This design was run with modified .lib files in place of the original ASAP7 PDK's. Gate delays, capacitances and power were changed (see the excerpt below), so these are not the results of the original ASAP7. The PDK's .lef, .gds and wire RC files are unchanged.

## src/rtl/adder_bist_defs.sv

```systemverilog
// Shared definitions for the adder self-check engine: FSM state encoding,
// default widths and the sweep vector-count helper.
package adder_bist_defs;

  // Sweep controller states.
  typedef enum logic [1:0] {
    IDLE  = 2'd0,
    APPLY = 2'd1,
    CHECK = 2'd2,
    DONE  = 2'd3
  } bist_state_e;

  // Error counter width used when the instantiator does not override it.
  localparam int DEFAULT_ERR_W = 16;

  // Number of vectors in one sweep: every {cin, a, b} combination.
  function automatic int vector_count(input int sweep_bits);
    return 1 << (2 * sweep_bits + 1);
  endfunction

endpackage

```

## src/rtl/adder_vector_gen.sv

```systemverilog
// Sweep index generator. The index is {cin, a, b} with b in the low bits,
// so incrementing it walks b fastest, then a, then cin.
module adder_vector_gen
  import adder_bist_defs::*;
#(
  parameter int SWEEP_BITS = 4
) (
  input  logic                  clk,
  input  logic                  reset,
  input  logic                  clear_i,
  input  logic                  advance_i,
  output logic [SWEEP_BITS-1:0] a_o,
  output logic [SWEEP_BITS-1:0] b_o,
  output logic                  cin_o,
  output logic                  last_o
);

  localparam int IDX_W = $clog2(vector_count(SWEEP_BITS));

  logic [IDX_W-1:0] idx_q;
  logic [IDX_W-1:0] idx_d;

  // Next index: clear wins over advance so a restart always begins at vector 0.
  always_comb begin
    idx_d = idx_q;
    if (clear_i) begin
      idx_d = '0;
    end else if (advance_i) begin
      idx_d = idx_q + 1'b1;
    end
  end

  // Index register; the operand outputs are plain slices of it, hence registered.
  always_ff @(posedge clk) begin
    if (reset) begin
      idx_q <= '0;
    end else begin
      idx_q <= idx_d;
    end
  end

  assign b_o    = idx_q[SWEEP_BITS-1:0];
  assign a_o    = idx_q[2*SWEEP_BITS-1:SWEEP_BITS];
  assign cin_o  = idx_q[2*SWEEP_BITS];
  assign last_o = &idx_q;

endmodule

```

## config.mk

```make
export PLATFORM = asap7
export DESIGN_NAME = adder_vector_gen
export DESIGN_NICKNAME = d
export VERILOG_FILES = /design/src/rtl/adder_bist_defs.sv /design/src/rtl/adder_vector_gen.sv
export SDC_FILE = /design/constraint.sdc
export NUM_CORES = 1
export LEC_CHECK = 0
export ABC_AREA = 0
export CAP_MARGIN = 0
export CORE_AREA = 0.5 0.5 4.6 4.8
export CORNER = TC
export CTS_CLUSTER_SIZE = 10
export DETAILED_ROUTE_END_ITERATION = 6
export DIE_AREA = 0 0 5.1 5.3
export DONT_BUFFER_PORTS = 1
export PLACE_DENSITY_LB_ADDON = 0.12
export SKIP_CTS_REPAIR_TIMING = 1
export SYNTH_ARGS = -nofsm -noshare
export SYNTH_HDL_FRONTEND = slang
export SYNTH_SLANG_ARGS = --single-unit
export TC_NLDM_LIB_FILES = /design/modified/asap7sc7p5t_AO_RVT_TT_nldm_211120.lib /design/modified/asap7sc7p5t_INVBUF_RVT_TT_nldm_220122.lib /design/modified/asap7sc7p5t_OA_RVT_TT_nldm_211120.lib /design/modified/asap7sc7p5t_SIMPLE_RVT_TT_nldm_211120.lib /design/modified/asap7sc7p5t_SEQ_RVT_TT_nldm_220123.lib
```

## constraint.sdc

```tcl
# times in ps, capacitances in fF
create_clock -name clk -period 230 [get_ports clk]
set_input_delay 57.5 -clock clk [delete_from_list [all_inputs] [get_ports clk]]
set_output_delay 57.5 -clock clk [all_outputs]
set_load 0.5 [all_outputs]
```

## asap7_excerpts/config.mk

```make
# Some lines of asap7/config.mk
# A value set with ?= is a default, which the design's own settings replace.
export DONT_USE_CELLS          = *x1p*_ASAP7* *xp*_ASAP7*
export DONT_USE_CELLS          += SDF* ICG*
export MIN_ROUTING_LAYER       ?= M2
export MIN_CLK_ROUTING_LAYER   ?= M4
export MAX_ROUTING_LAYER       ?= M7
```

## asap7_excerpts/tech.lef

```lef
# Some lines of asap7/lef/asap7_tech_1x_201209.lef
LAYER M1
  TYPE ROUTING ;
  DIRECTION VERTICAL ;
  PITCH 0.036 ;
  WIDTH 0.018 ;
END M1
LAYER M2
  TYPE ROUTING ;
  DIRECTION HORIZONTAL ;
  WIDTH 0.018 ;
  PITCH 0.045 0.036 ;
END M2
LAYER M3
  TYPE ROUTING ;
  DIRECTION VERTICAL ;
  PITCH 0.036 ;
  WIDTH 0.018 ;
END M3
LAYER M4
  TYPE ROUTING ;
  DIRECTION HORIZONTAL ;
  PITCH 0.048 ;
  WIDTH 0.024 ;
END M4
LAYER M5
  TYPE ROUTING ;
  DIRECTION VERTICAL ;
  PITCH 0.048 ;
  WIDTH 0.024 ;
END M5
LAYER M6
  TYPE ROUTING ;
  DIRECTION HORIZONTAL ;
  PITCH 0.064 ;
  WIDTH 0.032 ;
END M6
LAYER M7
  TYPE ROUTING ;
  DIRECTION VERTICAL ;
  PITCH 0.064 ;
  WIDTH 0.032 ;
  TYPE ROUTING ;
  DIRECTION VERTICAL ;
END M7
# Some lines of asap7/lef/asap7sc7p5t_28_R_1x_220121a.lef
SITE asap7sc7p5t
  CLASS CORE ;
  SIZE 0.054 BY 0.270 ;
END asap7sc7p5t
```

## asap7_excerpts/setRC.tcl

```tcl
# Some lines of asap7/setRC.tcl
# kohm/um and fF/um, for estimates until the routed wires are extracted.
set_layer_rc -layer M2 -resistance 4.62311E-02 -capacitance 1.84542E-01
set_layer_rc -layer M3 -resistance 3.63251E-02 -capacitance 1.53955E-01
set_layer_rc -layer M4 -resistance 2.03083E-02 -capacitance 1.89434E-01
set_layer_rc -layer M5 -resistance 1.93005E-02 -capacitance 1.71593E-01
set_layer_rc -layer M6 -resistance 1.18619E-02 -capacitance 1.76146E-01
set_layer_rc -layer M7 -resistance 1.25311E-02 -capacitance 1.47030E-01
set_wire_rc -signal -resistance 3.23151E-02 -capacitance 1.73323E-01
set_wire_rc -clock -resistance 5.13971E-02 -capacitance 1.44549E-01
```

## asap7_excerpts/modified/cells.lib

```liberty
/* modified .lib (not the original values) */
/* Excerpt of the modified library that the flow read. Cells: for some kinds of gate, the type with
   the most instances after synthesis of the first run. Some cells of the worst setup path after
   layout of the first run are included. Some of that path's arcs have their delay table, with only
   the index points near the path's slews and loads. Further tables are examples, with their first
   few index points only. Units and nominal conditions, the same in each file, are given once.
   Everything else is left out. */
/* /design/modified/asap7sc7p5t_AO_RVT_TT_nldm_211120.lib (modified) */
library (asap7sc7p5t_AO_RVT_TT_nldm_211120) {
  delay_model : table_lookup;
  capacitive_load_unit (1,ff);
  leakage_power_unit : "1pW";
  time_unit : "1ps";
  voltage_unit : "1V";
  nom_voltage : 0.7;
  lu_table_template (delay_template_7x7_x1) {
    variable_1 : input_net_transition;
    variable_2 : total_output_net_capacitance;
  }
  cell (AO221x1_ASAP7_75t_R) {
    area : 0.1458;
    leakage_power () {
      value : 62.6778;
    }
    pin (Y) {
      direction : output;
      function : "(A1 * A2) + (B1 * B2) + (C)";
      timing () {
        related_pin : "A1";
        timing_sense : positive_unate;
        timing_type : combinational;
        cell_rise (delay_template_7x7_x1) {
          index_1 ("5, 10, 20");
          index_2 ("0.72, 1.44");
          values ( \
            "22.714, 26.0897", \
            "23.9921, 27.3648", \
            "26.8866, 30.2672" \
          );
        }
      }
    }
    pin (A1) {
      direction : input;
      capacitance : 0.453034;
    }
    pin (A2) {
      direction : input;
      capacitance : 0.420102;
    }
    pin (B1) {
      direction : input;
      capacitance : 0.497123;
    }
    pin (B2) {
      direction : input;
      capacitance : 0.465556;
    }
    pin (C) {
      direction : input;
      capacitance : 0.462392;
    }
  }
}
/* /design/modified/asap7sc7p5t_INVBUF_RVT_TT_nldm_220122.lib (modified) */
library (asap7sc7p5t_INVBUF_RVT_TT_nldm_211120) {
  lu_table_template (delay_template_7x7_x1) {
    variable_1 : input_net_transition;
    variable_2 : total_output_net_capacitance;
  }
  power_lut_template (power_template_7x7_x1) {
    variable_1 : input_transition_time;
    variable_2 : total_output_net_capacitance;
  }
  cell (BUFx3_ASAP7_75t_R) {
    area : 0.08748;
    pin (Y) {
      direction : output;
      function : "A";
      timing () {
        related_pin : "A";
        timing_sense : positive_unate;
        timing_type : combinational;
        cell_fall (delay_template_7x7_x1) {
          index_1 ("10, 20, 40");
          index_2 ("1.44, 2.88");
          values ( \
            "24.5661, 27.559", \
            "29.5102, 32.4768", \
            "37.8263, 40.9472" \
          );
        }
      }
    }
    pin (A) {
      direction : input;
      capacitance : 0.73662;
    }
  }
  cell (INVx1_ASAP7_75t_R) {
    area : 0.04374;
    leakage_power () {
      value : 33.7648;
    }
    pin (Y) {
      direction : output;
      function : "!A";
      timing () {
        related_pin : "A";
        timing_sense : negative_unate;
        timing_type : combinational;
        cell_rise (delay_template_7x7_x1) {
          index_1 ("5, 10, 20");
          index_2 ("0.72, 1.44");
          values ( \
            "7.80508, 11.1206", \
            "9.83028, 13.126", \
            "13.1003, 17.2535" \
          );
        }
      }
      internal_power () {
        related_pin : "A";
        rise_power (power_template_7x7_x1) {
          index_1 ("5, 10");
          index_2 ("0.72, 1.44");
          values ( \
            "0.137381, 0.140975", \
            "0.131348, 0.134739" \
          );
        }
      }
    }
    pin (A) {
      direction : input;
      capacitance : 0.830704;
    }
  }
}
/* /design/modified/asap7sc7p5t_OA_RVT_TT_nldm_211120.lib (modified) */
library (asap7sc7p5t_OA_RVT_TT_nldm_211120) {
  lu_table_template (delay_template_7x7_x1) {
    variable_1 : input_net_transition;
    variable_2 : total_output_net_capacitance;
  }
  cell (OAI21x1_ASAP7_75t_R) {
    area : 0.11664;
    leakage_power () {
      value : 99.4604;
    }
    pin (Y) {
      direction : output;
      function : "(!A1 * !A2) + (!B)";
      timing () {
        related_pin : "A1";
        timing_sense : negative_unate;
        timing_type : combinational;
        cell_rise (delay_template_7x7_x1) {
          index_1 ("5, 10");
          index_2 ("0.72, 1.44, 2.88");
          values ( \
            "13.6377, 17.3994, 24.8651", \
            "15.6402, 19.4396, 26.9524" \
          );
        }
      }
    }
    pin (A1) {
      direction : input;
      capacitance : 1.23476;
    }
    pin (A2) {
      direction : input;
      capacitance : 1.05727;
    }
    pin (B) {
      direction : input;
      capacitance : 1.38827;
    }
  }
}
/* /design/modified/asap7sc7p5t_SIMPLE_RVT_TT_nldm_211120.lib (modified) */
library (asap7sc7p5t_SIMPLE_RVT_TT_nldm_211120) {
  lu_table_template (delay_template_7x7_x1) {
    variable_1 : input_net_transition;
    variable_2 : total_output_net_capacitance;
  }
  power_lut_template (power_template_7x7_x1) {
    variable_1 : input_transition_time;
    variable_2 : total_output_net_capacitance;
  }
  cell (AND3x2_ASAP7_75t_R) {
    area : 0.10206;
    leakage_power () {
      value : 127.75;
    }
    pin (Y) {
      direction : output;
      function : "(A * B * C)";
      timing () {
        related_pin : "A";
        timing_sense : positive_unate;
        timing_type : combinational;
        cell_rise (delay_template_7x7_x1) {
          index_1 ("5, 10, 20");
          index_2 ("1.44, 2.88");
          values ( \
            "38.9995, 45.1423", \
            "40.9228, 47.2158", \
            "45.0528, 51.157" \
          );
        }
      }
    }
    pin (A) {
      direction : input;
      capacitance : 0.625885;
    }
    pin (B) {
      direction : input;
      capacitance : 0.583853;
    }
    pin (C) {
      direction : input;
      capacitance : 0.619161;
    }
  }
  cell (NAND2x1_ASAP7_75t_R) {
    area : 0.08748;
    leakage_power () {
      value : 52.0042;
    }
    pin (Y) {
      direction : output;
      function : "(!A) + (!B)";
      timing () {
        related_pin : "A";
        timing_sense : negative_unate;
        timing_type : combinational;
        cell_rise (delay_template_7x7_x1) {
          index_1 ("5, 10, 20");
          index_2 ("0.72, 1.44, 2.88");
          values ( \
            "9.13185, 11.7403, 16.8281", \
            "10.6414, 13.3355, 18.4063", \
            "13.8606, 16.504, 21.6375" \
          );
        }
      }
    }
    pin (A) {
      direction : input;
      capacitance : 1.15851;
    }
    pin (B) {
      direction : input;
      capacitance : 1.15869;
    }
  }
  cell (NOR3x1_ASAP7_75t_R) {
    area : 0.16038;
    leakage_power () {
      value : 59.959;
    }
    pin (Y) {
      direction : output;
      function : "(!A * !B * !C)";
      timing () {
        related_pin : "B";
        timing_sense : negative_unate;
        timing_type : combinational;
        cell_rise (delay_template_7x7_x1) {
          index_1 ("10, 20");
          index_2 ("0.72, 1.44");
          values ( \
            "14.7044, 18.0458", \
            "17.4556, 21.0734" \
          );
        }
      }
    }
    pin (A) {
      direction : input;
      capacitance : 1.55269;
    }
    pin (B) {
      direction : input;
      capacitance : 1.50829;
    }
    pin (C) {
      direction : input;
      capacitance : 1.45754;
    }
  }
  cell (OR3x1_ASAP7_75t_R) {
    area : 0.08748;
    leakage_power () {
      value : 53.3447;
    }
    pin (Y) {
      direction : output;
      function : "(A) + (B) + (C)";
      internal_power () {
        related_pin : "C";
        rise_power (power_template_7x7_x1) {
          index_1 ("5, 10, 20");
          index_2 ("0.72, 1.44");
          values ( \
            "0.119782, 0.124794", \
            "0.115366, 0.120284", \
            "0.110769, 0.114615" \
          );
        }
      }
    }
    pin (A) {
      direction : input;
      capacitance : 0.567849;
    }
    pin (B) {
      direction : input;
      capacitance : 0.53094;
    }
    pin (C) {
      direction : input;
      capacitance : 0.531214;
    }
  }
  cell (OR3x2_ASAP7_75t_R) {
    area : 0.10206;
    pin (Y) {
      direction : output;
      function : "(A) + (B) + (C)";
      timing () {
        related_pin : "C";
        timing_sense : positive_unate;
        timing_type : combinational;
        cell_fall (delay_template_7x7_x1) {
          index_1 ("20, 40");
          index_2 ("1.44, 2.88");
          values ( \
            "53.0865, 58.8647", \
            "58.493, 64.259" \
          );
        }
      }
    }
    pin (A) {
      direction : input;
      capacitance : 0.567802;
    }
    pin (B) {
      direction : input;
      capacitance : 0.529068;
    }
    pin (C) {
      direction : input;
      capacitance : 0.557251;
    }
  }
  cell (XNOR2x2_ASAP7_75t_R) {
    area : 0.16038;
    leakage_power () {
      value : 153.749;
    }
    pin (Y) {
      direction : output;
      function : "(A * B) + (!A * !B)";
      timing () {
        related_pin : "A";
        timing_sense : positive_unate;
        timing_type : combinational;
        when : "B";
        cell_rise (delay_template_7x7_x1) {
          index_1 ("5, 10");
          index_2 ("1.44, 2.88, 5.76");
          values ( \
            "24.3551, 28.4654, 35.524", \
            "25.6392, 29.7489, 36.809" \
          );
        }
      }
    }
    pin (A) {
      direction : input;
      capacitance : 1.25472;
    }
    pin (B) {
      direction : input;
      capacitance : 1.21305;
    }
  }
}
/* /design/modified/asap7sc7p5t_SEQ_RVT_TT_nldm_220123.lib (modified) */
library (asap7sc7p5t_SEQ_RVT_TT_nldm_220123) {
  lu_table_template (delay_template_7x7) {
    variable_1 : input_net_transition;
    variable_2 : total_output_net_capacitance;
  }
  power_lut_template (passive_power_template_7x1) {
    variable_1 : input_transition_time;
  }
  cell (DFFHQNx1_ASAP7_75t_R) {
    area : 0.2916;
    leakage_power () {
      value : 107.976;
    }
    pin (QN) {
      direction : output;
      function : "IQN";
      timing () {
        related_pin : "CLK";
        timing_sense : non_unate;
        timing_type : rising_edge;
        cell_fall (delay_template_7x7) {
          index_1 ("20, 40");
          index_2 ("0.72, 1.44, 2.88");
          values ( \
            "46.8782, 51.7446, 59.4775", \
            "52.1212, 56.9801, 64.7114" \
          );
        }
      }
    }
    pin (CLK) {
      direction : input;
      capacitance : 0.43201;
      internal_power () {
        when : "(!D * !QN)";
        fall_power (passive_power_template_7x1) {
          index_1 ("5, 10");
          values ( \
            "0.384471, 0.382171" \
          );
        }
      }
    }
    pin (D) {
      direction : input;
      capacitance : 0.508528;
    }
    ff (IQN,IQNN) {
      clocked_on : "CLK";
      next_state : "!D";
    }
  }
}
```

(results with the modified .lib)
Use of the excerpt's cells after synthesis of the first run
instances and area
  cell type        number  area (um^2)
  INVx1            11      0.481
  DFFHQNx1         9       2.624
  OR3x1            4       0.350
  OAI21x1          3       0.350
  AND3x2           3       0.306
  XNOR2x2          2       0.321
  OR3x2            2       0.204
  NOR3x1           1       0.160
  AO221x1          1       0.146
  NAND2x1          1       0.087
  other types (9)  12      1.094
  total            49      6.124

Cell delays on the worst setup path of the routed design of the first run
Extracted parasitics: loads include the wires, and delays are computed at the effective capacitance, not at the whole load.

start of the path
  kind = reg-to-output
  clock arrival at the launching flip-flop = 53.6 ps

arcs
  cell type  arc      transitions  input wire delay (ps)  input slew (ps)  fanout  output load (fF)  arc delay (ps)
  DFFHQNx1   CLK->QN  rise->fall   0.0                    23.4             2       1.54              53.1
  OR3x2      C->Y     fall->fall   0.2                    24.0             4       2.67              59.0
  BUFx3      A->Y     fall->fall   0.3                    26.3             1       1.55              32.3
  NOR3x1     B->Y     fall->rise   0.1                    11.6             2       1.29              17.8

end of the path
  arrival time = 216.4 ps
  data required time = 172.5 ps
  slack = -43.9 ps

(results with the modified .lib)
==> summary.md, run 1 <==
| Metric | Value |
|---|---|
| Initial Util | 37.3% |
| CP Data Required Time | 173 ps |
| CP startpoint | idx_q[1] |
| Failing checks | negative setup slack |
| Post-DP HPWL | 83.4 um |
| Synth Net Count | 53 |
| Nets | 66 |
| Distinct cell type count after synthesis | 19 |
| Max-cap violations | 0 |
| Wire per inst | 1.12 um |
| Remaining DRCs | 0 |
| Die Area | 27.0 um2 |
| Final wirelength | 102 um |
| Routed wl M3 | 48 um |
| Class of the worst hold path | in2reg |
| Total number of vias | 453 |
| Worst reg2reg path depth | 4 |
| CTS tree | built |
| Multi-input gate area | 2.96 um2 |
| Status | finished with violations |
| Peak VDD IR | 2.27 mV |
| Die Y-Extent | 5.30 um |
| Synth Instances | 49 |
| Clock group share of total power | 50.4% |
| Clk slew on worst S/H paths | 23 ps |
| Fmax | 3650 MHz |
| RSZ-0062 raised after global routing | yes |
| Worst-Margin Slew | 76.1 ps |
| Setup CP Type | reg2out |
| Core Area | 16.4 um2 |
| Largest net degree at the start of global routing | 10 |
| Hold Vio Cnt, Final | 0 |
| Reg-to-reg startpoint | idx_q[1] |
| Global route overflow | 0 |
| Combinational Power Share | 3.9% |
| Tot Pwr | 0.0692 mW |
| Final worst path period share | 119% |
| Wl on M2 | 40 um |
| R2R Setup Slk | -30 ps |
| Fillcell total | 96 |
| Reg with most FFs | idx_q |
| Longest Clk Path Bufs | 2 |
| Drt initial violations | 0 |
| Share of Yosys cell area claimed by the top area cell type | 42.9% |
| Top post-synthesis cells by area | DFFHQNx1 43%, INVx1 7.9%, OAI21x1 5.7% |
| GRT Util Overall | 5.36% |
| Avg Vias per Cell | 4.98 |
| Critical Path AT | 216 ps |
| Max reg flops | 9 |
| Final Core Density | 48.7% |
| Worst relative slew slack | 76.2% |
| Die X | 5.10 um |
| Root Buffer | BUFx2 |
| Final Skew | 2.99 ps |
| First-pass GRT wire length | 168 um |
| Share of layout cells above drive strength 1 | 41.0% |
| Final Slew Violations | 0 |
| Clk Latency, worst-skew pair | 54 ps |
| GPL Wtd Cong | 0.512 |
| RR Endpoint | idx_q[6] |
| YS warnings | 1 |
| Yosys reg bits | 9 |
| Vias in the first global route | 439 |
| Seq pwr share | 45.7% |
| Area Overhead vs Synth | 30.5% |
| H-tree level count | 1 |
| Int Pwr | 0.0508 mW |
| M4 wire len | 7 um |
| Post-route setup slack | -43.9 ps |
| Largest area contributor in the netlist | DFFHQNx1 |
| Clock Sinks | 9 |
| Synthesized area | 6.12 um2 |
| Setup violators final | 6 |
| CTS buffer count | 3 |
| Worst-path fanout max | 4 |
| Sequential cell area fraction in the yosys report | 42.9% |
| Net Sw Frac | 26.6% |
| Net switching power | 0.0184 mW |
| # IOs | 14 |
| Seq. cell area | 2.62 um2 |
| Regs by FF count | idx_q: 9 flops |
| Cell Pwr Density | 8660 nW/um2 |
| Antenna Cells | 0 |
| Row Count | 15 |
| Worst setup path end | last_o |
| CP Launch Type | flip-flop |
| Leak | 4.47 nW |
| Post-Syn Area per Cell | 0.125 um2 |
| Drt first pass iters | 1 |
| Port buffer count | 0 |
| CP Capture Type | output pin |
| Min Tclk post-route | 274 ps |
| ANT nets after route | 0 |
-- area by class of cell --
class	instances	area share (%)
clock buffer	4	3.65
inverter	12	6.75
sequential	9	32.8
multi-input combinational	28	37.0
timing repair buffer	8	8.76
tap	30	10.9
-- power by group through the flow --
stage	clock (mW)	sequential, mW	combinational (mW)
final	0.0349	0.0316	0.00270
after global routing	0.0371	0.0316	0.00287
after CTS	0.0352	0.0316	0.00272
after detailed placement	0	0.0329	0.00272
after global placement	0	0.0329	0.00269
after floorplan	0	0.0329	0.00229
-- worst max-delay path, cell delays in order (launching register included) --
cell and delay, ps:
DFFHQNx1 53, OR3x2 59, BUFx3 32, NOR3x1 18
-- worst min-delay path by stage --
stage | from | to | slack [ps] | cells after the start
2_1_floorplan | idx_q[8] | idx_q[8] | 67 | 2
3_3_place_gp | idx_q[8] | idx_q[8] | 68 | 2
3_5_place_dp | idx_q[8] | idx_q[8] | 70 | 2
4_1_cts | advance_i | idx_q[0] | 16 | 1
5_1_grt | advance_i | idx_q[0] | 13 | 1
6_report | advance_i | idx_q[0] | 16 | 1
-- through the flow --
stage               instances  setup TNS, ps  worst slack, ps  hold slack [ps]  area (um2)
floorplan                  49           -137            -33.3             66.6        6.12
global placement           86           -140            -34.2             68.4        7.61
detailed placement         86           -153            -37.5             69.8        7.61
CTS                        90           -204            -55.9             15.5        7.90
global route               91           -189            -53.5             13.5        7.99
finish                     91           -144            -43.9             16.2        7.99
-- cells in the mapped netlist --
cell,instances
INVx1,11
NOR2x1,1
NOR3x1,1
AO21x1,1
AND3x1,2
OR5x1,1
OR2x2,1
AND3x2,3
AO221x1,1
NAND2x1,1
INVx2,1
DFFHQNx1,9
OAI21x1,3
AND2x2,2
OR3x1,4
XNOR2x2,2
OA21x2,2
OR3x2,2
OR4x1,1
-- kinds of logic after synthesis --
group | synth area share, %
flops | 42.9
xor+xnor | 5.24
compound gates | 12.9
buf+inv | 8.81
simple gates | 30.2
-- placed cells by master (no fill, tap or decap) --
cell type	n
INVx1	11
OR3x2	2
OR4x1	1
AO21x1	1
BUFx2	4
OR5x1	1
AND3x2	3
AND3x1	2
OAI21x1	3
INVx2	1
AO221x1	1
BUFx3	8
NOR3x1	1
DFFHQNx1	9
OA21x2	2
NOR2x1	1
NAND2x1	1
AND2x2	2
OR3x1	4
OR2x2	1
XNOR2x2	2
-- routing by layer --
layer | track usage [%] | share of wire (%) | up-vias
M1 | - | - | 184
M2 | 11.2 | 39 | 237
M3 | 10.0 | 47 | 20
M4 | 2.65 | 6.9 | 12
M5 | 2.50 | 4.9 | 0
M6 | 0 | 0 | 0
M7 | 0 | 0 | -
Power figures use the tool's default switching activity.
==> run 2: changes to the inputs <==
REMOVE_ABC_BUFFERS = 1   (was not set)
SKIP_CTS_REPAIR_TIMING = not set   (was 1)
(results with the modified .lib)
==> run 2 against run 1 <==
  * The flow still finishes with violations (negative setup slack)
  * Fmax increased by 0.16%
  * Largest cell class unchanged
  * Wire length decreased by 0.98%
  * Global-route usage increased by 0.21 points
  * Total power shrank 0.22%
  * Clock power about the same
  * Core utilization increased by 1.1 points
  * Clock-buffer cell count unchanged
  * Combinational power about the same
==> summary.md, run 2 (synthesis gave the netlist of run 1 again) <==
| Metric | Value |
|---|---|
| Seq pwr share | 45.8% (about the same) |
| RR Endpoint | idx_q[6] |
| ANT nets after route | 0 (unchanged) |
| Tot Pwr | 0.0690 mW (-0.22%) |
| Placed Cells | 87 (+1.2%) |
| Initial Util | 37.3% (unchanged) |
| CTS buffer count | 3 (unchanged) |
| Clock Sinks | 9 (unchanged) |
| Largest net degree at the start of global routing | 10 (unchanged) |
| Longest Clk Path Bufs | 2 (unchanged) |
| Cell Count, Final, Fillers Out | 92 (+1.1%) |
| Worst Hold Depth | 1 (unchanged) |
| Clk slew on worst S/H paths | 23 ps (about the same) |
| Class of the worst hold path | in2reg |
| Avg Vias per Cell | 4.95 (-0.65%) |
| Worst reg2reg path depth | 4 (unchanged) |
| Failing checks | negative setup slack |
| CP Capture Type | output pin |
| Area Overhead vs Synth | 33.3% |
| Die Area | 27.0 um2 (unchanged) |
| Net switching power | 0.0183 mW (-0.84%) |
| CTS tree | built |
| Remaining DRCs | 0 (unchanged) |
| Int Pwr | 0.0508 mW (about the same) |
| Reg with most FFs | idx_q |
| Critical Path AT | 216 ps (about the same) |
| Vias in the first global route | 467 (+6.4%) |
| Global route overflow | 0 (unchanged) |
| Final Core Density | 49.8% (+1.1 points) |
| Most frequent cells in the layout | 10 x INVx1, 9 x DFFHQNx1, 8 x BUFx3, 4 x OR3x1, 4 x BUFx2 |
| Post-DP HPWL | 78.5 um (-5.9%) |
| RSZ-0062 raised after global routing | yes |
| Final Slew Violations | 0 (unchanged) |
| Reg-to-reg startpoint | idx_q[1] |
| Worst-path fanout max | 4 (unchanged) |
| Hold Vio Cnt, Final | 0 (unchanged) |
| WHS | 16.5 ps (+0.270 ps) |
| Drt first pass iters | 1 (unchanged) |
| H-tree level count | 1 (unchanged) |
| Place WS | -28.7 ps (+8.77 ps) |
| Min Tclk post-route | 273 ps (-0.441 ps) |
| Antenna Cells | 0 (unchanged) |
| Nets | 67 (+1.5%) |
| Drt initial violations | 0 (unchanged) |
| GRT Util Overall | 5.57% (+0.21 points) |
| Die Y-Extent | 5.30 um (unchanged) |
| Fmax | 3660 MHz (+0.16%) |
| Clk Latency, worst-skew pair | 54 ps (about the same) |
| CP Launch Type | flip-flop |
| Combinational Power Share | 3.9% (about the same) |
| Fillcell total | 95 (-1.0%) |
| Final instance area | 8.16 um2 (+2.2%) |
| Worst relative slew slack | 77.4% (+1.1 points) |
| Final wirelength | 101 um (-0.98%) |
| Root Buffer | BUFx2 |
| Max-cap violations | 0 (unchanged) |
| Total number of vias | 455 (+0.44%) |
| Row Count | 15 (unchanged) |
| Setup CP Type | reg2out |
| Port buffer count | 0 (unchanged) |
| GPL Wtd Cong | 0.508 (-0.80%) |
| Final worst path period share | 119% (-0.19 points) |
| Wire per inst | 1.10 um (-2.1%) |
| Hold wc startpoint | advance_i |
| Peak VDD IR | 1.48 mV (-35%) |
| Hold Buf Count CTS | 0 |
| TNS Setup | -136 ps (+7.87 ps) |
| Clock group share of total power | 50.3% (about the same) |
| Core Area | 16.4 um2 (unchanged) |
| Post-route setup slack | -43.5 ps (+0.441 ps) |
| Regs by FF count | idx_q: 9 flops |
| Leak | 4.76 nW (+6.6%) |
| First-pass GRT wire length | 173 um (+3.0%) |
| Placed inst area | 7.70 um2 (+1.1%) |
| Setup violators final | 7 (+1) |
| Die X | 5.10 um (unchanged) |
| Worst-Margin Slew | 72.5 ps (-3.59 ps) |
| Hold path endpoint | idx_q[0] |
| Final Skew | 2.77 ps (-0.221 ps) |
| Net Sw Frac | 26.4% (-0.17 points) |
| CP Data Required Time | 173 ps (about the same) |
| Most common cell after layout, fill and taps aside | INVx1 |
| Share of layout cells above drive strength 1 | 43.5% (+2.6 points) |
| Status | finished with violations |
| R2R Setup Slk | -28 ps (+2 ps) |
| Max reg flops | 9 (unchanged) |
| # IOs | 14 (unchanged) |
| Cell Pwr Density | 8460 nW/um2 (-2.4%) |
-- run 2: cell types whose count changed in the layout (fill, tap and decap cells not counted), sizes merged --
cell / change
BUF: +1
-- run 2: how the worst max path moves through the flow --
stage | from | slack (ps) | to
after floorplan | idx_q[3] | -35 | idx_q[7]
after global placement | idx_q[3] | -27 | idx_q[6]
after detailed placement | idx_q[3] | -29 | idx_q[6]
after CTS | idx_q[3] | -45 | last_o
after global routing | idx_q[1] | -52 | last_o
final | idx_q[3] | -43 | last_o
-- run 2: worst max-delay path, cell delays in order, from the launching register on --
cell and delay (ps):
DFFHQNx1 52, OR3x2 59, BUFx3 33, NOR3x1 17
-- run 2: power groups by stage --
| stage | Combinational, mW | Sequential, mW | Clock [mW] |
|---|---|---|---|
| floorplan | 0.00229 | 0.0329 | 0 |
| global placement | 0.00268 | 0.0329 | 0 |
| detailed placement | 0.00271 | 0.0329 | 0 |
| CTS | 0.00272 | 0.0316 | 0.0349 |
| global route | 0.00287 | 0.0316 | 0.0364 |
| finish | 0.00271 | 0.0316 | 0.0347 |
-- run 2: layout make-up --
type	instances	area (um2)	share of cell area (%)
clock buffer	4	0.292	3.57
inverter	12	0.569	6.96
multi-input combinational	28	2.96	36.3
sequential	9	2.62	32.1
tap	30	0.875	10.7
timing repair buffer	9	0.846	10.4
-- run 2: metal layers --
layer,track usage [%],vias to the layer above,wire length (um)
M7,0,-,0
M6,0,0,0
M5,4.16,0,8
M4,2.83,15,7
M3,9.55,21,45
M2,11.3,233,39
M1,-,186,-
-- run 2: what timing repair did --
item,4_1_cts,5_1_grt
endpoints found under the setup margin,6,6
gates cloned,0,0
gates resized for setup,0,4
pin swaps,1,2
setup buffers,0,1
